This design was run with modified .lib files in place of the original ASAP7 PDK's. Gate delays, capacitances and power were changed (see the excerpt below), so these are not the results of the original ASAP7. The PDK's .lef, .gds and wire RC files are unchanged.

`src/rtl/pkt_ctrl_pkg.sv`:
```
// -----------------------------------------------------------------------------
// pkt_ctrl_pkg
// Shared types for the multi-channel packet transfer controller.
//   pkt_state_e : controller FSM state encoding (3 bits)
// -----------------------------------------------------------------------------
package pkt_ctrl_pkg;

   typedef enum logic [2:0] {
      IDLE = 3'd0,
      RD   = 3'd1,
      WR   = 3'd2,
      DONE = 3'd3,
      ERR  = 3'd4
   } pkt_state_e;

endpackage : pkt_ctrl_pkg

```
`src/rtl/rr_arbiter.sv`:
```
// -----------------------------------------------------------------------------
// rr_arbiter
// Purely combinational round-robin pick. Scans req_i starting at
// (last_id_i + 1) mod NUM_CH, wrapping, and returns the first set index.
// The owner keeps the last_id register.
//   req_i     : per-channel request vector
//   last_id_i : channel served most recently
//   valid_i   : arbitration allowed this cycle
//   gnt_id_o  : selected channel index (0 when nothing is requesting)
//   any_req_o : valid_i && at least one request present
// -----------------------------------------------------------------------------
module rr_arbiter #(
   parameter int NUM_CH = 4,
   parameter int ID_W   = (NUM_CH > 1) ? $clog2(NUM_CH) : 1
) (
   input  logic [NUM_CH-1:0] req_i,
   input  logic [ID_W-1:0]   last_id_i,
   input  logic              valid_i,
   output logic [ID_W-1:0]   gnt_id_o,
   output logic              any_req_o
);

   logic found;
   int   idx;

   always_comb begin
      gnt_id_o = '0;
      found    = 1'b0;
      idx      = 0;
      for (int k = 1; k <= NUM_CH; k++) begin
         // last_id + k never exceeds 2*NUM_CH-1, so one conditional
         // subtract replaces a modulo.
         idx = int'(last_id_i) + k;
         if (idx >= NUM_CH) begin
            idx = idx - NUM_CH;
         end
         if (!found && req_i[idx]) begin
            gnt_id_o = ID_W'(idx);
            found    = 1'b1;
         end
      end
   end

   assign any_req_o = valid_i && (|req_i);

endmodule : rr_arbiter

```
`src/rtl/pkt_ctrl_mc.sv`:
```
// -----------------------------------------------------------------------------
// pkt_ctrl_mc
// Multi-channel packet transfer controller. Grants one requesting channel
// round-robin, runs its read phase then its write phase, each phase under an
// optional timeout, and reports completion (ack) or timeout (abort).
//   clk, reset     : clock, asynchronous active-low reset
//   enable         : permits new grants (in-flight transfer always completes)
//   req[NUM_CH]    : per-channel request, level
//   rd_rdy, wr_rdy : read/write engine done with the current packet
//   clr_cnt        : synchronous clear of pkt_cnt and timeout_err
//   rd_ctrl        : read engine start/hold (high throughout RD)
//   wr_ctrl        : write engine start/hold (high throughout WR)
//   grant_id       : index of the channel being served
//   busy           : controller not in IDLE
//   ack, abort     : one-cycle one-hot completion / timeout pulses
//   timeout_err    : sticky timeout flag
//   pkt_cnt        : saturating completed-packet count
//   dbg_state      : current FSM state, for observation
//
// Handshake: rd_ctrl (wr_ctrl) acts as a valid held high for the whole phase;
// the engine answers with a single-cycle rd_rdy (wr_rdy) acting as ready, and
// the phase closes on the first clock edge that samples ready high while the
// matching ctrl is high. A ready seen during the other phase is ignored.
// -----------------------------------------------------------------------------
module pkt_ctrl_mc
   import pkt_ctrl_pkg::*;
#(
   parameter int NUM_CH      = 4,
   parameter int ID_W        = (NUM_CH > 1) ? $clog2(NUM_CH) : 1,
   parameter int CNT_W       = 16,
   parameter int TIMEOUT_CYC = 1024
) (
   input  logic              clk,
   input  logic              reset,
   input  logic              enable,
   input  logic [NUM_CH-1:0] req,
   input  logic              rd_rdy,
   input  logic              wr_rdy,
   input  logic              clr_cnt,
   output logic              rd_ctrl,
   output logic              wr_ctrl,
   output logic [ID_W-1:0]   grant_id,
   output logic              busy,
   output logic [NUM_CH-1:0] ack,
   output logic [NUM_CH-1:0] abort,
   output logic              timeout_err,
   output logic [CNT_W-1:0]  pkt_cnt,
   output pkt_state_e        dbg_state
);

   // The timer only ever counts up to TIMEOUT_CYC-1.
   localparam int TMR_W = (TIMEOUT_CYC > 1) ? $clog2(TIMEOUT_CYC) : 1;
   localparam logic [TMR_W-1:0] TMR_LAST =
      (TIMEOUT_CYC > 0) ? TMR_W'(TIMEOUT_CYC - 1) : '0;
   localparam logic [ID_W-1:0] LAST_RST = ID_W'(NUM_CH - 1);

   pkt_state_e        state_q, state_d;
   logic [ID_W-1:0]   grant_q, grant_d;
   logic [ID_W-1:0]   last_q, last_d;
   logic [TMR_W-1:0]  timer_q, timer_d;
   logic [CNT_W-1:0]  cnt_q, cnt_d;
   logic              err_q, err_d;

   logic [ID_W-1:0]   arb_id;
   logic              arb_any;
   logic              tmr_expired;
   logic [NUM_CH-1:0] grant_oh;

   rr_arbiter #(
      .NUM_CH (NUM_CH),
      .ID_W   (ID_W)
   ) u_arb (
      .req_i     (req),
      .last_id_i (last_q),
      .valid_i   (enable && (state_q == IDLE)),
      .gnt_id_o  (arb_id),
      .any_req_o (arb_any)
   );

   assign tmr_expired = (TIMEOUT_CYC != 0) && (timer_q == TMR_LAST);

   always_ff @(posedge clk or negedge reset) begin
      if (!reset) begin
         state_q <= IDLE;
         grant_q <= '0;
         last_q  <= LAST_RST;
         timer_q <= '0;
         cnt_q   <= '0;
         err_q   <= 1'b0;
      end else begin
         state_q <= state_d;
         grant_q <= grant_d;
         last_q  <= last_d;
         timer_q <= timer_d;
         cnt_q   <= cnt_d;
         err_q   <= err_d;
      end
   end

   always_comb begin
      state_d = state_q;
      grant_d = grant_q;
      last_d  = last_q;
      timer_d = timer_q;
      cnt_d   = cnt_q;
      err_d   = err_q;

      case (state_q)
         IDLE: begin
            if (arb_any) begin
               grant_d = arb_id;
               timer_d = '0;
               state_d = RD;
            end
         end
         RD: begin
            // Ready is checked first so it wins over a coincident expiry.
            if (rd_rdy) begin
               timer_d = '0;
               state_d = WR;
            end else if (tmr_expired) begin
               err_d   = 1'b1;
               state_d = ERR;
            end else begin
               timer_d = timer_q + TMR_W'(1);
            end
         end
         WR: begin
            if (wr_rdy) begin
               cnt_d   = (&cnt_q) ? cnt_q : cnt_q + CNT_W'(1);
               state_d = DONE;
            end else if (tmr_expired) begin
               err_d   = 1'b1;
               state_d = ERR;
            end else begin
               timer_d = timer_q + TMR_W'(1);
            end
         end
         DONE: begin
            last_d  = grant_q;
            state_d = IDLE;
         end
         ERR: begin
            // A timed-out channel drops to lowest priority next round.
            last_d  = grant_q;
            state_d = IDLE;
         end
         default: begin
            state_d = IDLE;
         end
      endcase

      // Host clear overrides any same-cycle increment or error set.
      if (clr_cnt) begin
         cnt_d = '0;
         err_d = 1'b0;
      end
   end

   assign grant_oh    = NUM_CH'(1) << grant_q;

   assign rd_ctrl     = (state_q == RD);
   assign wr_ctrl     = (state_q == WR);
   assign busy        = (state_q != IDLE);
   assign ack         = (state_q == DONE) ? grant_oh : '0;
   assign abort       = (state_q == ERR)  ? grant_oh : '0;
   assign grant_id    = grant_q;
   assign timeout_err = err_q;
   assign pkt_cnt     = cnt_q;
   assign dbg_state   = state_q;

endmodule : pkt_ctrl_mc

```
`config.mk`:
```
export PLATFORM = asap7
export DESIGN_NAME = pkt_ctrl_mc
export DESIGN_NICKNAME = d
export VERILOG_FILES = /design/src/rtl/pkt_ctrl_pkg.sv /design/src/rtl/rr_arbiter.sv /design/src/rtl/pkt_ctrl_mc.sv
export SDC_FILE = /design/constraint.sdc
export NUM_CORES = 1
export LEC_CHECK = 0
export BUFFER_PORTS_ARGS = -buffer_cell BUFx2_ASAP7_75t_R
export CAP_MARGIN = 20
export CORE_MARGIN = 1.2
export CORE_UTILIZATION = 51
export CORNER = TC
export CTS_CLUSTER_SIZE = 12
export DETAILED_ROUTE_END_ITERATION = 8
export HOLD_SLACK_MARGIN = 12.0
export PLACE_DENSITY = 0.89
export SKIP_LAST_GASP = 1
export SLEW_MARGIN = 15
export SYNTH_ARGS = -nofsm -noshare
export SYNTH_HDL_FRONTEND = slang
export SYNTH_SLANG_ARGS = --single-unit
export TC_NLDM_LIB_FILES = /design/modified/asap7sc7p5t_AO_RVT_TT_nldm_211120.lib /design/modified/asap7sc7p5t_INVBUF_RVT_TT_nldm_220122.lib /design/modified/asap7sc7p5t_OA_RVT_TT_nldm_211120.lib /design/modified/asap7sc7p5t_SIMPLE_RVT_TT_nldm_211120.lib /design/modified/asap7sc7p5t_SEQ_RVT_TT_nldm_220123.lib
```
`constraint.sdc`:
```
# times in ps, capacitances in fF
create_clock -name clk -period 260 [get_ports clk]
set_input_delay 13 -clock clk [delete_from_list [all_inputs] [get_ports clk]]
set_output_delay 13 -clock clk [all_outputs]
set_load 1 [all_outputs]
```
`asap7_excerpts/config.mk`:
```
# From asap7/config.mk (excerpt)
# A value set with ?= is a default, which the design's own settings replace.
export DONT_USE_CELLS          = *x1p*_ASAP7* *xp*_ASAP7*
export DONT_USE_CELLS          += SDF* ICG*
export IO_PLACER_H             ?= M4
export IO_PLACER_V             ?= M5
export PLACE_DENSITY ?= 0.60
export MIN_ROUTING_LAYER       ?= M2
export MIN_CLK_ROUTING_LAYER   ?= M4
export MAX_ROUTING_LAYER       ?= M7
```
`asap7_excerpts/tech.lef`:
```
# From asap7/lef/asap7_tech_1x_201209.lef (excerpt)
LAYER M2
  TYPE ROUTING ;
  DIRECTION HORIZONTAL ;
  WIDTH 0.018 ;
  PITCH 0.045 0.036 ;
END M2
LAYER M3
  TYPE ROUTING ;
  DIRECTION VERTICAL ;
  PITCH 0.036 ;
  WIDTH 0.018 ;
END M3
LAYER M4
  TYPE ROUTING ;
  DIRECTION HORIZONTAL ;
  PITCH 0.048 ;
  WIDTH 0.024 ;
END M4
LAYER M5
  TYPE ROUTING ;
  DIRECTION VERTICAL ;
  PITCH 0.048 ;
  WIDTH 0.024 ;
END M5
LAYER M6
  TYPE ROUTING ;
  DIRECTION HORIZONTAL ;
  PITCH 0.064 ;
  WIDTH 0.032 ;
END M6
LAYER M7
  TYPE ROUTING ;
  DIRECTION VERTICAL ;
  PITCH 0.064 ;
  WIDTH 0.032 ;
  TYPE ROUTING ;
  DIRECTION VERTICAL ;
END M7
# From asap7/lef/asap7sc7p5t_28_R_1x_220121a.lef (excerpt)
SITE asap7sc7p5t
  CLASS CORE ;
  SIZE 0.054 BY 0.270 ;
END asap7sc7p5t
```
`asap7_excerpts/setRC.tcl`:
```
# From asap7/setRC.tcl (excerpt)
# Resistance in kohm and capacitance in fF, per um of wire. Final timing uses extracted values instead.
set_layer_rc -layer M2 -resistance 4.62311E-02 -capacitance 1.84542E-01
set_layer_rc -layer M3 -resistance 3.63251E-02 -capacitance 1.53955E-01
set_layer_rc -layer M4 -resistance 2.03083E-02 -capacitance 1.89434E-01
set_layer_rc -layer M5 -resistance 1.93005E-02 -capacitance 1.71593E-01
set_layer_rc -layer M6 -resistance 1.18619E-02 -capacitance 1.76146E-01
set_layer_rc -layer M7 -resistance 1.25311E-02 -capacitance 1.47030E-01
set_wire_rc -signal -resistance 3.23151E-02 -capacitance 1.73323E-01
set_wire_rc -clock -resistance 5.13971E-02 -capacitance 1.44549E-01
```
`asap7_excerpts/modified/cells.lib`:
```
/* modified .lib: these are not the original PDK's values */
/* An excerpt, not the whole library; the values are the modified ones that the flow read. Cells:
   for some kinds of gate, the type with the most instances after synthesis of run 1. Some cells of
   the worst setup path after layout of run 1 are included. Some of that path's arcs have their
   delay table, with only the index points near the path's slews and loads. Further tables are
   examples, with their first few index points only. All files have the units and conditions of the
   first. Other cells, attributes and tables are omitted. */
/* /design/modified/asap7sc7p5t_AO_RVT_TT_nldm_211120.lib (modified) */
library (asap7sc7p5t_AO_RVT_TT_nldm_211120) {
  delay_model : table_lookup;
  capacitive_load_unit (1,ff);
  leakage_power_unit : "1pW";
  time_unit : "1ps";
  voltage_unit : "1V";
  nom_voltage : 0.7;
  lu_table_template (delay_template_7x7_x1) {
    variable_1 : input_net_transition;
    variable_2 : total_output_net_capacitance;
  }
  cell (AO21x1_ASAP7_75t_R) {
    area : 0.08748;
    leakage_power () {
      value : 122.546;
    }
    pin (Y) {
      direction : output;
      function : "(A1 * A2) + (B)";
      timing () {
        related_pin : "A1";
        timing_sense : positive_unate;
        timing_type : combinational;
        cell_rise (delay_template_7x7_x1) {
          index_1 ("5, 10, 20");
          index_2 ("0.72, 1.44, 2.88");
          values ( \
            "14.1359, 16.9105, 21.9521", \
            "15.0752, 17.8484, 22.8854", \
            "16.8006, 19.5767, 24.6239" \
          );
        }
      }
    }
    pin (A1) {
      direction : input;
      capacitance : 0.389217;
    }
    pin (A2) {
      direction : input;
      capacitance : 0.399014;
    }
    pin (B) {
      direction : input;
      capacitance : 0.399516;
    }
  }
}
/* /design/modified/asap7sc7p5t_INVBUF_RVT_TT_nldm_220122.lib (modified) */
library (asap7sc7p5t_INVBUF_RVT_TT_nldm_211120) {
  lu_table_template (delay_template_7x7_x1) {
    variable_1 : input_net_transition;
    variable_2 : total_output_net_capacitance;
  }
  cell (BUFx2_ASAP7_75t_R) {
    area : 0.0729;
    leakage_power () {
      value : 256.481;
    }
    pin (Y) {
      direction : output;
      function : "A";
      timing () {
        related_pin : "A";
        timing_sense : positive_unate;
        timing_type : combinational;
        cell_rise (delay_template_7x7_x1) {
          index_1 ("5, 10");
          index_2 ("1.44, 2.88");
          values ( \
            "10.2835, 12.2968", \
            "11.3629, 13.334" \
          );
        }
      }
    }
    pin (A) {
      direction : input;
      capacitance : 0.379338;
    }
  }
  cell (INVx1_ASAP7_75t_R) {
    area : 0.04374;
    leakage_power () {
      value : 50.1356;
    }
    pin (Y) {
      direction : output;
      function : "!A";
      timing () {
        related_pin : "A";
        timing_sense : negative_unate;
        timing_type : combinational;
        cell_rise (delay_template_7x7_x1) {
          index_1 ("5, 10, 20");
          index_2 ("0.72, 1.44");
          values ( \
            "5.87108, 8.36506", \
            "7.39446, 9.87351", \
            "9.85422, 12.9783" \
          );
        }
      }
    }
    pin (A) {
      direction : input;
      capacitance : 0.564134;
    }
  }
}
/* /design/modified/asap7sc7p5t_OA_RVT_TT_nldm_211120.lib (modified) */
library (asap7sc7p5t_OA_RVT_TT_nldm_211120) {
  lu_table_template (delay_template_7x7_x1) {
    variable_1 : input_net_transition;
    variable_2 : total_output_net_capacitance;
  }
  cell (OAI21x1_ASAP7_75t_R) {
    area : 0.11664;
    leakage_power () {
      value : 261.959;
    }
    pin (Y) {
      direction : output;
      function : "(!A1 * !A2) + (!B)";
      timing () {
        related_pin : "A1";
        timing_sense : negative_unate;
        timing_type : combinational;
        cell_rise (delay_template_7x7_x1) {
          index_1 ("5, 10");
          index_2 ("0.72, 1.44, 2.88");
          values ( \
            "8.67854, 11.0724, 15.8232", \
            "9.95282, 12.3707, 17.1515" \
          );
        }
      }
    }
    pin (A1) {
      direction : input;
      capacitance : 1.16802;
    }
    pin (A2) {
      direction : input;
      capacitance : 1.00012;
    }
    pin (B) {
      direction : input;
      capacitance : 1.31322;
    }
  }
}
/* /design/modified/asap7sc7p5t_SIMPLE_RVT_TT_nldm_211120.lib (modified) */
library (asap7sc7p5t_SIMPLE_RVT_TT_nldm_211120) {
  lu_table_template (delay_template_7x7_x1) {
    variable_1 : input_net_transition;
    variable_2 : total_output_net_capacitance;
  }
  power_lut_template (power_template_7x7_x1) {
    variable_1 : input_transition_time;
    variable_2 : total_output_net_capacitance;
  }
  cell (AND3x1_ASAP7_75t_R) {
    area : 0.08748;
    leakage_power () {
      value : 178.345;
    }
    pin (Y) {
      direction : output;
      function : "(A * B * C)";
      internal_power () {
        related_pin : "C";
        rise_power (power_template_7x7_x1) {
          index_1 ("5, 10");
          index_2 ("0.72, 1.44");
          values ( \
            "0.113457, 0.118406", \
            "0.109726, 0.114448" \
          );
        }
      }
    }
    pin (A) {
      direction : input;
      capacitance : 0.53078;
    }
    pin (B) {
      direction : input;
      capacitance : 0.497714;
    }
    pin (C) {
      direction : input;
      capacitance : 0.497061;
    }
  }
  cell (AND3x2_ASAP7_75t_R) {
    area : 0.10206;
    pin (Y) {
      direction : output;
      function : "(A * B * C)";
      timing () {
        related_pin : "C";
        timing_sense : positive_unate;
        timing_type : combinational;
        cell_rise (delay_template_7x7_x1) {
          index_1 ("10, 20");
          index_2 ("1.44, 2.88");
          values ( \
            "30.6485, 35.0483", \
            "32.4773, 36.8683" \
          );
        }
      }
    }
    pin (A) {
      direction : input;
      capacitance : 0.531412;
    }
    pin (B) {
      direction : input;
      capacitance : 0.495725;
    }
    pin (C) {
      direction : input;
      capacitance : 0.525703;
    }
  }
  cell (NAND2x1_ASAP7_75t_R) {
    area : 0.08748;
    leakage_power () {
      value : 83.9367;
    }
    pin (Y) {
      direction : output;
      function : "(!A) + (!B)";
      timing () {
        related_pin : "B";
        timing_sense : negative_unate;
        timing_type : combinational;
        cell_rise (delay_template_7x7_x1) {
          index_1 ("20, 40");
          index_2 ("0.72, 1.44, 2.88");
          values ( \
            "14.3731, 18.1223, 24.4636", \
            "19.198, 24.3133, 32.2771" \
          );
        }
      }
    }
    pin (A) {
      direction : input;
      capacitance : 1.00999;
    }
    pin (B) {
      direction : input;
      capacitance : 1.01014;
    }
  }
  cell (NOR2x1_ASAP7_75t_R) {
    area : 0.08748;
    leakage_power () {
      value : 108.323;
    }
    pin (Y) {
      direction : output;
      function : "(!A * !B)";
      timing () {
        related_pin : "A";
        timing_sense : negative_unate;
        timing_type : combinational;
        cell_rise (delay_template_7x7_x1) {
          index_1 ("5, 10");
          index_2 ("0.72, 1.44");
          values ( \
            "5.69764, 7.42002", \
            "6.6207, 8.35668" \
          );
        }
      }
    }
    pin (A) {
      direction : input;
      capacitance : 1.06144;
    }
    pin (B) {
      direction : input;
      capacitance : 1.07821;
    }
  }
  cell (OR3x1_ASAP7_75t_R) {
    area : 0.08748;
    leakage_power () {
      value : 190.658;
    }
    pin (Y) {
      direction : output;
      function : "(A) + (B) + (C)";
      internal_power () {
        related_pin : "C";
        rise_power (power_template_7x7_x1) {
          index_1 ("5, 10, 20");
          index_2 ("0.72, 1.44, 2.88");
          values ( \
            "0.139102, 0.144922, 0.149943", \
            "0.133973, 0.139685, 0.145617", \
            "0.128635, 0.133101, 0.137982" \
          );
        }
      }
    }
    pin (A) {
      direction : input;
      capacitance : 0.567849;
    }
    pin (B) {
      direction : input;
      capacitance : 0.53094;
    }
    pin (C) {
      direction : input;
      capacitance : 0.531214;
    }
  }
  cell (OR5x1_ASAP7_75t_R) {
    area : 0.11664;
    pin (Y) {
      direction : output;
      function : "(A) + (B) + (C) + (D) + (E)";
      timing () {
        related_pin : "E";
        timing_sense : positive_unate;
        timing_type : combinational;
        cell_fall (delay_template_7x7_x1) {
          index_1 ("20, 40");
          index_2 ("1.44, 2.88");
          values ( \
            "54.5291, 62.0274", \
            "57.8708, 65.3584" \
          );
        }
      }
    }
    pin (A) {
      direction : input;
      capacitance : 0.495995;
    }
    pin (B) {
      direction : input;
      capacitance : 0.45088;
    }
    pin (C) {
      direction : input;
      capacitance : 0.449286;
    }
    pin (D) {
      direction : input;
      capacitance : 0.449891;
    }
    pin (E) {
      direction : input;
      capacitance : 0.485706;
    }
  }
  cell (TIEHIx1_ASAP7_75t_R) {
    area : 0.04374;
    leakage_power () {
      value : 1.0522;
    }
    pin (H) {
      direction : output;
      function : "1";
    }
  }
  cell (XNOR2x2_ASAP7_75t_R) {
    area : 0.16038;
    leakage_power () {
      value : 238.902;
    }
    pin (Y) {
      direction : output;
      function : "(A * B) + (!A * !B)";
      timing () {
        related_pin : "A";
        timing_sense : positive_unate;
        timing_type : combinational;
        when : "B";
        cell_rise (delay_template_7x7_x1) {
          index_1 ("5, 10, 20");
          index_2 ("1.44, 2.88, 5.76");
          values ( \
            "14.7471, 17.2359, 21.5099", \
            "15.5247, 18.0131, 22.288", \
            "17.0386, 19.5188, 23.7778" \
          );
        }
      }
    }
    pin (A) {
      direction : input;
      capacitance : 0.739218;
    }
    pin (B) {
      direction : input;
      capacitance : 0.714664;
    }
  }
}
/* /design/modified/asap7sc7p5t_SEQ_RVT_TT_nldm_220123.lib (modified) */
library (asap7sc7p5t_SEQ_RVT_TT_nldm_220123) {
  lu_table_template (delay_template_7x7) {
    variable_1 : input_net_transition;
    variable_2 : total_output_net_capacitance;
  }
  power_lut_template (passive_power_template_7x1) {
    variable_1 : input_transition_time;
  }
  cell (DFFASRHQNx1_ASAP7_75t_R) {
    area : 0.37908;
    leakage_power () {
      value : 409.748;
    }
    pin (QN) {
      direction : output;
      function : "IQN";
      timing () {
        related_pin : "CLK";
        timing_sense : non_unate;
        timing_type : rising_edge;
        cell_fall (delay_template_7x7) {
          index_1 ("5, 10, 20");
          index_2 ("1.44, 2.88, 5.76");
          values ( \
            "41.2744, 47.7234, 57.2582", \
            "42.4991, 48.9512, 58.4859", \
            "44.884, 51.3374, 60.8738" \
          );
        }
      }
    }
    pin (CLK) {
      direction : input;
      capacitance : 0.3194;
      internal_power () {
        when : "(!D * !RESETN * !SETN * !QN)";
        rise_power (passive_power_template_7x1) {
          index_1 ("5, 10, 20");
          values ( \
            "0.453924, 0.448984, 0.440688" \
          );
        }
      }
    }
    pin (D) {
      direction : input;
      capacitance : 0.387559;
    }
    pin (RESETN) {
      direction : input;
      capacitance : 0.510455;
    }
    pin (SETN) {
      direction : input;
      capacitance : 0.74482;
    }
    ff (IQN,IQNN) {
      clear : "!SETN";
      clocked_on : "CLK";
      next_state : "!D";
      preset : "!RESETN";
    }
  }
}
```
(results with the modified .lib)
After elaboration in Yosys (flattened, before gate mapping)
Index checks and enable logic that the tools add are counted.
W data, S select, Z words.
- input port bits: 10
- flip-flop bits (word level): 34
- word-level logic and storage cells: 100
- magnitude comparators: 8
- shifts and indexed selects: 1
- eq/ne operators: 10
- reduce and logical (&&, ||, !) cells: 21
- multiplexer cells: 44
- add/sub/neg operators: 10
- operators by type and width (kind ; count):
    $ge A32 B4 Y1 const B ; 4
    $lt A32 B4 Y1 const B ; 4
    $mux W32 ; 4
    $sub A32 B4 Y32 const B ; 4
    $mux W16 ; 4
    $mux W10 ; 4
    $pmux W10 S3 ; 1
    $add A16 B1 Y16 const B ; 1
    $reduce_and A16 Y1 ; 1
    $mux W1 ; 15
    $mux W3 ; 4
    $add A10 B1 Y10 const B ; 1
    $eq A10 B10 Y1 const B ; 1
    $pmux W3 S3 ; 1
    $reduce_and A3 Y1 ; 3
    $reduce_bool A3 Y1 ; 3
    $bmux W1 S2 ; 4
    $mux W2 ; 4
    $mux W4 ; 2
    $add A2 B2 Y3 const B ; 2
    $eq A3 B2 Y1 const B ; 2
    $ne A2 B2 Y1 const B ; 3
    $ne A3 B3 Y1 const B ; 2
    $logic_and A1 B1 Y1 ; 5
    12 further kinds ; 15

Depth between registers and ports, before layout
Gate-level depths: netlist of run 1.
- depth after elaboration: 16
- depth in mapped cells: 9
- gate-level depth less buffers: 5

Modules after synthesis
From an unflattened synthesis of run 1, not the netlist that was laid out.
- cell total of the unflattened synthesis: 245
- area, all modules: 31.537 um^2
- by module, submodules not included (module ; times used ; cells each ; area an instance (um^2) ; sequential area each (um^2)):
    pkt_ctrl_mc ; 1 ; 227 ; 29.918 ; 12.889
    rr_arbiter ; 1 ; 18 ; 1.618 ; 0.000

Worst setup path before layout of run 1
OpenSTA, ideal clock, no wires.
- path type: register -> register
- start: register cnt_q[6] (netlist: pkt_cnt[6])
- end: register cnt_q[12] (netlist: pkt_cnt[12])
- data required time: 246.3 ps
- data arrival time: 272.6 ps
- setup slack: -26.3 ps
- stages on the path, launching flop included: 6
- path buffers: 0
- path through: DFFASRHQNx1 -> OR5x1 -> OR5x1 -> OR5x1 -> NAND2x1 -> AND3x2
- longest elaborated chain between the ends: 5
- ends and longest elaborated chain (item ; line ; RTL):
    from (decl) ; pkt_ctrl_mc.sv:61 ; logic [CNT_W-1:0] cnt_q, cnt_d;
    from (signal assigned) ; pkt_ctrl_mc.sv:95 ; cnt_q <= cnt_d;
    $add A16 B1 Y16 ; pkt_ctrl_mc.sv:130 ; cnt_d = (&cnt_q) ? cnt_q : cnt_q + CNT_W'(1);
    $mux W16 ; pkt_ctrl_mc.sv:130 ;
    $mux W16 ; pkt_ctrl_mc.sv:129 ; if (wr_rdy) begin
    $mux W16 ; pkt_ctrl_mc.sv:108 ; case (state_q)
    $mux W16 ; pkt_ctrl_mc.sv:154 ; if (clr_cnt) begin
Parallel ways exist; a longest one is shown, timed or not. The select of a mux whose other input is x is not followed.
A chain may end at the register's enable or synchronous reset.

Worst setup path after layout of run 1
- start: register cnt_q[8] (netlist: pkt_cnt[8])
- end: register cnt_q[12] (netlist: pkt_cnt[12])
Same word-level chain as after synthesis.

Cells and area after synthesis of run 1, for the excerpt's cell types
- cells by type (library cell ; count ; area of all instances (um^2)):
    INVx1 ; 38 ; 1.662
    DFFASRHQNx1 ; 34 ; 12.889
    OR3x1 ; 24 ; 2.100
    AND3x1 ; 20 ; 1.750
    BUFx2 ; 20 ; 1.458
    AO21x1 ; 18 ; 1.575
    NOR2x1 ; 14 ; 1.225
    NAND2x1 ; 8 ; 0.700
    OAI21x1 ; 7 ; 0.816
    OR5x1 ; 5 ; 0.583
    XNOR2x2 ; 3 ; 0.481
    AND3x2 ; 1 ; 0.102
    TIEHIx1 ; 1 ; 0.044
    types not in the excerpt (15) ; 57 ; 6.328
    all cells ; 250 ; 31.712

Cell delays on the worst setup path of the routed design of run 1
Loads are pin plus wire capacitance. Wire resistance can move a delay away from a plain table lookup.
- path type: register -> register
- clock arrival at the launching flip-flop: 26.9 ps
- arcs (library cell ; timing arc ; edges ; wire delay to the input (ps) ; input slew (ps) ; fanout ; load capacitance (fF) ; cell delay (ps) ; output arrival (ps)):
    DFFASRHQNx1 ; CLK to QN ; rise to fall ; 0.0 ; 16.2 ; 2 ; 1.56 ; 44.4 ; 71.3
    OR5x1 ; E to Y ; fall to fall ; 0.1 ; 20.4 ; 2 ; 1.86 ; 56.7 ; 128.1
    OR5x1 ; A to Y ; fall to fall ; 0.2 ; 25.9 ; 2 ; 1.77 ; 48.8 ; 177.1
    OR5x1 ; A to Y ; fall to fall ; 0.1 ; 25.1 ; 2 ; 1.82 ; 48.8 ; 226.0
    NAND2x1 ; B to Y ; fall to rise ; 0.2 ; 25.6 ; 1 ; 0.62 ; 15.1 ; 241.4
    AND3x2 ; C to Y ; rise to rise ; 0.0 ; 17.6 ; 1 ; 0.43 ; 29.0 ; 270.4
- data arrival time: 270.4 ps
- data required time: 273.9 ps
- setup slack: 3.5 ps

(results with the modified .lib)
==> results of run 1 <==
logic make-up (layout without fill, tap and decap cells):
group                     after synthesis  count (layout)  synth area share [%]
DFF                                    34              34                  40.6
other                                   1              34                 0.138
AOI/OAI and AO/OA                      52              52                  18.0
and+or+nand+nor                       101             101                  29.6
buffers and inverters                  59             112                  10.1
xor gates and xnor gates                3               3                  1.52
layer usage:
metal	wire length, um	up-vias
M5	15	0
M2	228	1366
M7	0	-
M4	65	21
M6	0	0
M1	-	977
M3	321	170
worst min path at each step:
| stage | from | endpoint | slack, ps | cells past startpoint |
|---|---|---|---|---|
| 4_1_cts | rd_rdy | dbg_state[1]$_DFFE_PN0P_ | 16 | 3 |
| 2_1_floorplan | reset | last_q[0]$_DFFE_PN1P_ | -6 | 0 |
| 6_report | rd_rdy | dbg_state[1]$_DFFE_PN0P_ | 16 | 3 |
| 3_3_place_gp | clr_cnt | pkt_cnt[15]$_DFFE_PN0P_ | 22 | 2 |
| 5_1_grt | rd_rdy | dbg_state[1]$_DFFE_PN0P_ | 15 | 3 |
| 3_5_place_dp | clr_cnt | pkt_cnt[15]$_DFFE_PN0P_ | 23 | 2 |
power breakdown:
part           leakage, nW  total, mW  switching [mW]  internal, mW
registers             7.16      0.254          0.0308         0.223
logic                 43.8      0.301           0.121         0.180
clock network        0.948     0.0829          0.0405        0.0423
total                 51.9      0.638           0.192         0.446
what timing repair did:
item                       CTS  global route
hold endpoints to repair    38             0
hold buffers                 8             0
setup endpoints to repair    0             1
layout make-up:
class,count,area share (%)
sequential,34,32.4
multi-input combinational,156,39.1
tap,56,4.10
tie,34,3.74
timing repair buffer,66,15.0
inverter,38,4.18
clock inverter,1,0.147
clock buffer,7,1.28
state kept, by name (all words and copies together), names as in the netlist:
signal,cells
grant_id,2
pkt_cnt,16
dbg_state,3
timeout_err,1
timer_q,10
last_q,2
layout by cell type, fill, tap and decap left out, types with 5 or more instances in the layout:
cell         Yosys  final
BUFx2           20     57
NOR2x1          14     14
OR5x1            5      5
AOI21x1          8      8
BUFx6f           0     16
DFFASRHQNx1     34     34
AND2x2           9      9
AO21x1          18     18
NAND2x1          8      8
TIEHIx1          1     34
OR4x1            7      7
OR2x2            7      7
AND3x1          20     20
OR3x1           24     24
INVx1           38     38
OA21x2           7      7
OAI21x1          7      7
worst register-to-register path: cells and delay by family, from the launching register on:
kind          cells  stage delay (ps)
simple gates      5              199
flops             1               44
==> impl_metrics.toml, run 1 <==
[finish]
drive_gt1_share_pct = 30.7
seqCellArea_um2 = 12.9
final_area_um2 = 39.8
fillers = 320
diodes = 0
multiInputGateArea_um2 = 15.6
fin_util_pct = 67.2
nets = 345
syn2layout_area_growth_pct = 25.5
final_cells = 392

[route]
via_per_inst = 6.46
ant_nets = 0
drt_iter0_markers = 43
route.detailed.drc = 0
vias = 2534
drt_first_pass_iters = 3
wl_per_cell_um = 1.61
wl_um = 630

[global_routing]
grt_pass1_wl_um = 1070
globalRoute.busiestLayer = "M3"
grt_util_m2_pct = 15.3
overflow = 0
groute.usage.overall_pct = 7.37
grt.m4_usage_pct = 2.79
grt_max_degree = 35
grt_pass1_vias = 2468
m3_usage_pct = 15.6

[timing]
period_share_pct = 98.6
slew_headroom_pct = 74.1
clock.fmax_mhz = 3900
fin_ws_ps = 3.53
fin_skew_ps = 3.05
tightest_slew_ps = 82.8
rsz0062_at_grt = "true"
hold_ws_ps = 15.8
post-route-min-period_ps = 256
drv_slew = 0
finalHoldViolCount = 0
fin_setup_tns_ps = 0
setup_viol = 0

[yosys]
synthCells = 250
async_flop_share_pct = 100
netlist_area_um2 = 31.7
ys_seq_area_share_pct = 40.6
synth_area_per_cell_um2 = 0.127
synthTopCellsByArea = "DFFASRHQNx1, OR3x1, AND3x1"
yosysUniqueCellTypes = 28
ys_ff_latch = 34
synth_top_area_share_pct = 40.6
yosysMostFrequentCell = "INVx1"
yosys-top-cells-count = "INVx1, DFFASRHQNx1, OR3x1"
yosysTopAreaCell = "DFFASRHQNx1"
synth_ff_type = "DFFASRHQNx1"
yosys_warnings = 1

[cts]
clock_path_buffers = 2
clock_latency_ps = 28
cts_tree = "done"
htree_num_levels = 2
cts_resized = 0
cts_made_buffers = 5
cts_setup_buffers = 0
path_clk_slew_ps = 17
numClockSinks = 34
clock-root-buffer = "BUFx2"

[worst_setup_path]
crit_buf_inv = 0
cp_max_fo = 2
slowest_delay_ps = 57
rr_startpoint = "pkt_cnt[8]$_DFFE_PN0P_"
required_ps = 274
cpMaxStageDelayCell = "OR5x1"
end_kind = "flip-flop"
startpoint = "pkt_cnt[8]$_DFFE_PN0P_"
arrival_ps = 270
crit_top_cell = "OR5x1"
r2r-end = "pkt_cnt[12]$_DFFE_PN0P_"
worst-setup-path-type = "reg -> reg"
path_cells = "OR5x1 -> OR5x1 -> OR5x1 -> NAND2x1 -> AND3x2"
ff2ff_path_depth = 5
worstSetupEndpoint = "pkt_cnt[12]$_DFFE_PN0P_"
r2r_slack_ps = 4
path_depth = 5
startpoint_type = "flip-flop"
critPathTopFamily = "simple AND/OR/NAND/NOR gates"

[die]
dieArea_um2 = 106
die_h_um = 10.3
core-area_um2 = 59.2
rows = 28
start_util_pct = 53.6
fp.dieW_um = 10.3
ios = 43

[status]
outcome = "completed"

[power]
power_density_nw_per_um2 = 16000
total_power_uw = 638
vdd_drop_max_mv = 4.82
p_leak_nw = 51.9

[place]
io_buffers = 42
place_inst = 376
pre_cts_ws_ps = 7.47
placed_cell_area_um2 = 38.6
dp_hpwl_um = 491
gp_congestion = 0.569

[worst_hold_path]
hold_path_class = "in -> reg"

[job]
cap_violations = 0
No activity file was read; power rests on OpenSTA's default activity.
==> inputs of run 2 (changes only) <==
--- a/config.mk
+++ b/config.mk
@@ -8,12 +8,13 @@
 export BUFFER_PORTS_ARGS = -buffer_cell BUFx2_ASAP7_75t_R
 export CAP_MARGIN = 20
 export CORE_MARGIN = 1.2
-export CORE_UTILIZATION = 51
+export CORE_UTILIZATION = 53
 export CORNER = TC
+export CTS_BUF_LIST = BUFx8_ASAP7_75t_R
 export CTS_CLUSTER_SIZE = 12
 export DETAILED_ROUTE_END_ITERATION = 8
 export HOLD_SLACK_MARGIN = 12.0
-export PLACE_DENSITY = 0.89
+export PLACE_DENSITY = 0.91
 export SKIP_LAST_GASP = 1
 export SLEW_MARGIN = 15
 export SYNTH_ARGS = -nofsm -noshare
(results with the modified .lib)
==> run 2 against run 1 <==
Compared with the run above: combinational power hardly changed; sequential cell count stayed put; maximum frequency is 0.57% higher; critical path depth is the same; via count shrank 3.2%; non-clock buffer count increased by 2; total power up 11%.
==> impl_metrics.toml, run 2 (synthesis gave the netlist of run 1 again) <==
[cts]
path_clk_slew_ps = 8
cts_made_buffers = 5
clock_latency_ps = 27
cts_tree = "done"
numClockSinks = 34
clock-root-buffer = "BUFx8"
cts_resized = 0
htree_num_levels = 2
clock_path_buffers = 2

[route]
routed-wl-m4_um = 69
ant_nets = 0
wl_per_cell_um = 1.62
wl_um = 637
vias = 2453
route.detailed.drc = 0
drt_iter0_markers = 82
m3_wirelength_um = 329
via_per_inst = 6.23
wl_m2_um = 219
drt_first_pass_iters = 3

[finish]
final_area_um2 = 40.5
fillers = 313
largest_reg_flops = 16
final_common_cell = "BUFx2"
drive_gt1_share_pct = 31.1
diodes = 0
seqCellArea_um2 = 12.9
multiInputGateArea_um2 = 15.6
layout_common_cells = "BUFx2, INVx1, DFFASRHQNx1, TIEHIx1, OR3x1"
syn2layout_area_growth_pct = 27.6
nets = 347
fin_util_pct = 69.8

[global_routing]
grt_max_degree = 33
overflow = 0
groute.usage.overall_pct = 7.99
grt_pass1_wl_um = 1040
grt_pass1_vias = 2365

[worst_setup_path]
cp_max_fo = 2
slowest_delay_ps = 57
path_cells = "OR5x1 -> OR5x1 -> OR5x1 -> NAND2x1 -> AND3x2"
cpMaxStageDelayCell = "OR5x1"
end_kind = "flip-flop"
startpoint_type = "flip-flop"
crit_top_cell = "OR5x1"
arrival_ps = 268
worst-setup-path-type = "reg -> reg"
required_ps = 273

[place]
gp_congestion = 0.574
pre_cts_ws_ps = 7.87
dp_hpwl_um = 496
io_buffers = 42
placed_cell_area_um2 = 38.6

[timing]
period_share_pct = 98.1
fin_skew_ps = 1.04
finalHoldViolCount = 0
fin_ws_ps = 4.99
clock.fmax_mhz = 3920
fin_setup_tns_ps = 0
post-route-min-period_ps = 255
rsz0062_at_grt = "false"
setup_viol = 0
slew_headroom_pct = 75.8
tightest_slew_ps = 77.5
drv_slew = 0

[power]
power_density_nw_per_um2 = 17500
vdd_drop_max_mv = 4.10
total_power_uw = 706
p_leak_nw = 53.7

[status]
outcome = "completed"

[die]
dieArea_um2 = 103
core-area_um2 = 58.0
ios = 43
rows = 28
die_h_um = 10.1
start_util_pct = 54.7
fp.dieW_um = 10.1

[job]
cap_violations = 0

[worst_hold_path]
hold_path_class = "in -> async"
-- run 2: power breakdown --
part | internal [mW] | switching, mW
clock | 0.103 | 0.0467
combinational | 0.181 | 0.120
sequential | 0.225 | 0.0306
-- run 2: metrics by stage --
step                hold slack (ps)  instances
finish                         12.8        394
global route                   13.5        394
CTS                            12.7        394
detailed placement             22.0        376
global placement               22.2        376
floorplan                     -5.93        283
-- run 2: worst paths after layout --
kind | slack (ps) | depth (start not counted) | to | start
max | 5 | 5 | pkt_cnt[12]$_DFFE_PN0P_ | pkt_cnt[8]$_DFFE_PN0P_
min | 13 | 5 | last_q[1]$_DFFE_PN1P_ | reset
max reg2reg | 5 | 5 | pkt_cnt[12]$_DFFE_PN0P_ | pkt_cnt[8]$_DFFE_PN0P_
min reg2reg | 39 | 1 | timer_q[6]$_DFFE_PN0P_ | timer_q[6]$_DFFE_PN0P_
max in group asynchronous | 216 | 5 | pkt_cnt[4]$_DFFE_PN0P_ | reset
min in group clk | 18 | 3 | dbg_state[1]$_DFFE_PN0P_ | rd_rdy
-- run 2: routing by layer --
metal  vias up  share of wire [%]  global-route usage (%)
M1         981                  -                       -
M2        1306                 34                    16.0
M3         144                 52                    17.2
M4          22                 11                    2.94
M5           0                3.0                    2.56
M6           0                  0                       0
M7           -                  0                       0
-- run 2: what timing repair did --
action                                  CTS  global route
endpoints found under the hold margin    38             0
setup buffers                             0             0
hold buffers                             10             0
endpoints found under the setup margin    0             0
-- run 2: critical path, delay by kind of cell, from the launching register on --
family        cells  cell delay, ps
simple gates      5             199
flops             1              42
-- run 2: final cells by class --
| cell class | count | share of cell area, % |
|---|---|---|
| Tap cell | 56 | 4.04 |
| Clock buffer | 5 | 2.16 |
| Timing Repair Buffer | 68 | 15.1 |
| Sequential cell | 34 | 31.9 |
| Multi-Input combinational cell | 156 | 38.5 |
| Inverter | 38 | 4.11 |
| Clock inverter | 3 | 0.541 |
| Tie cell | 34 | 3.68 |
==> inputs of run 3 (changes only) <==
--- a/config.mk
+++ b/config.mk
@@ -8,13 +8,13 @@
 export BUFFER_PORTS_ARGS = -buffer_cell BUFx2_ASAP7_75t_R
 export CAP_MARGIN = 20
 export CORE_MARGIN = 1.2
-export CORE_UTILIZATION = 53
+export CORE_UTILIZATION = 35
 export CORNER = TC
 export CTS_BUF_LIST = BUFx8_ASAP7_75t_R
 export CTS_CLUSTER_SIZE = 12
 export DETAILED_ROUTE_END_ITERATION = 8
 export HOLD_SLACK_MARGIN = 12.0
-export PLACE_DENSITY = 0.91
+export PLACE_DENSITY = 0.69
 export SKIP_LAST_GASP = 1
 export SLEW_MARGIN = 15
 export SYNTH_ARGS = -nofsm -noshare
(results with the modified .lib)
==> run 3 against run 2 <==
Compared with the run above: register-to-register slack better by 2 ps; clock skew is 0.41 ps higher; total power grew 7.0%; sequential share of layout area is 0.45 points lower; core utilization shrank 22 points; hold slack better by 1.4 ps; final cell count increased by 2.8%; worst setup slack better by 1.6 ps; count of clock-buffer cells in the layout rose by 3.
==> impl_metrics.toml, run 3 (synthesis gave the netlist of run 1 again) <==
[finish]
diodes = 0
fillers = 470
drive_gt1_share_pct = 30.9
final_area_um2 = 41.0
syn2layout_area_growth_pct = 29.4
final_common_cell = "BUFx2"
seqCellArea_um2 = 12.9
fin_util_pct = 47.3
largest_reg_flops = 16
nets = 346
multiInputGateArea_um2 = 15.6
layout_common_cells = "BUFx2, INVx1, DFFASRHQNx1, TIEHIx1, OR3x1"

[global_routing]
grt_max_degree = 33
overflow = 0
grt_pass1_vias = 2349
grt_pass1_wl_um = 1090
groute.usage.overall_pct = 6.02

[worst_setup_path]
worst-setup-path-type = "reg -> reg"
required_ps = 273
cp_max_fo = 3
end_kind = "flip-flop"
ff2ff_path_depth = 5
crit_top_cell = "OR5x1"
startpoint_type = "flip-flop"
path_cells = "OR4x1 -> OR5x1 -> OR5x1 -> NAND2x1 -> AND3x2"
slowest_delay_ps = 57
arrival_ps = 267
cpMaxStageDelayCell = "OR5x1"

[timing]
drv_slew = 0
rsz0062_at_grt = "true"
period_share_pct = 97.5
finalHoldViolCount = 0
post-route-min-period_ps = 253
slew_headroom_pct = 73.6
setup_viol = 0
tightest_slew_ps = 84.4
fin_skew_ps = 1.45
clock.fmax_mhz = 3950
fin_ws_ps = 6.59
hold_ws_ps = 14.3

[route]
wl_m2_um = 276
drt_first_pass_iters = 4
ant_nets = 0
m3_wirelength_um = 324
drt_iter0_markers = 65
vias = 2535
via_per_inst = 6.26
wl_per_cell_um = 1.68
routed-wl-m4_um = 62
route.detailed.drc = 0
wl_um = 679

[cts]
cts_tree = "done"
clock-root-buffer = "BUFx8"
cts_resized = 0
path_clk_slew_ps = 7
cts_made_buffers = 5
clock_latency_ps = 27
clock_path_buffers = 2
htree_num_levels = 2
cts_setup_buffers = 0
numClockSinks = 34

[worst_hold_path]
hold_depth = 4
hold_path_class = "in -> reg"

[power]
vdd_drop_max_mv = 6.42
seq_power_share_pct = 34.1
p_leak_nw = 54.8
total_power_uw = 755
power.internal_uw = 558
switching_share_pct = 26.1
p_clk_share_pct = 26.4
power_density_nw_per_um2 = 18400
combPwrFrac_pct = 39.5
power.switching_uw = 197

[die]
rows = 34
fp.dieW_um = 11.9
start_util_pct = 36.6
dieArea_um2 = 142
ios = 43
die_h_um = 11.9
core-area_um2 = 86.8

[job]
cap_violations = 0

[place]
io_buffers = 42
gp_congestion = 0.574
dp_hpwl_um = 505
placed_cell_area_um2 = 39.0
pre_cts_ws_ps = 7.29

[status]
outcome = "completed"
[run 3: per-stage QoR]
stage                     setup TNS [ps]  cells
after floorplan                    -11.5    283
after global placement                 0    388
after detailed placement               0    388
after CTS                              0    405
after global routing               -1.26    405
final                                  0    405
[run 3: worst paths after layout]
path,start,endpoint,slack [ps]
worst min-delay path,clr_cnt,pkt_cnt[2]$_DFFE_PN0P_,14
min in group asynchronous,reset,last_q[0]$_DFFE_PN1P_,14
worst max register to register,pkt_cnt[3]$_DFFE_PN0P_,pkt_cnt[12]$_DFFE_PN0P_,7
max in group asynchronous,reset,pkt_cnt[4]$_DFFE_PN0P_,214
worst max-delay path,pkt_cnt[3]$_DFFE_PN0P_,pkt_cnt[12]$_DFFE_PN0P_,7
worst min register to register,timer_q[6]$_DFFE_PN0P_,timer_q[6]$_DFFE_PN0P_,40
[run 3: layout make-up]
| cell class | instances | area share [%] |
|---|---|---|
| Tie cell | 34 | 3.62 |
| Inverter | 38 | 4.05 |
| Timing Repair Buffer | 67 | 14.7 |
| Multi-Input combinational cell | 156 | 37.9 |
| Clock buffer | 8 | 3.41 |
| Tap cell | 68 | 4.83 |
| Sequential cell | 34 | 31.4 |
[run 3: power groups by stage]
stage	sequential [mW]	combinational [mW]	clock (mW)
detailed placement	0.260	0.295	0
floorplan	0.236	0.270	0
finish	0.257	0.299	0.199
global placement	0.259	0.292	0
CTS	0.257	0.299	0.200
global route	0.260	0.312	0.205
[run 3: critical path: cells and delay by family (launching register included)]
kind	cells	cell delay (ps)
flip-flops	1	44
AND/OR/NAND/NOR	5	196
[run 3: timing repair]
action	CTS	global route
endpoints found under the setup margin	0	1
hold buffers	9	0
endpoints found under the hold margin	38	0
[run 3: metal layers]
layer	share of wire, %	GRT usage [%]
M7	0	0
M6	0	0
M5	2.2	1.46
M4	9.1	2.50
M3	48	11.8
M2	41	13.6
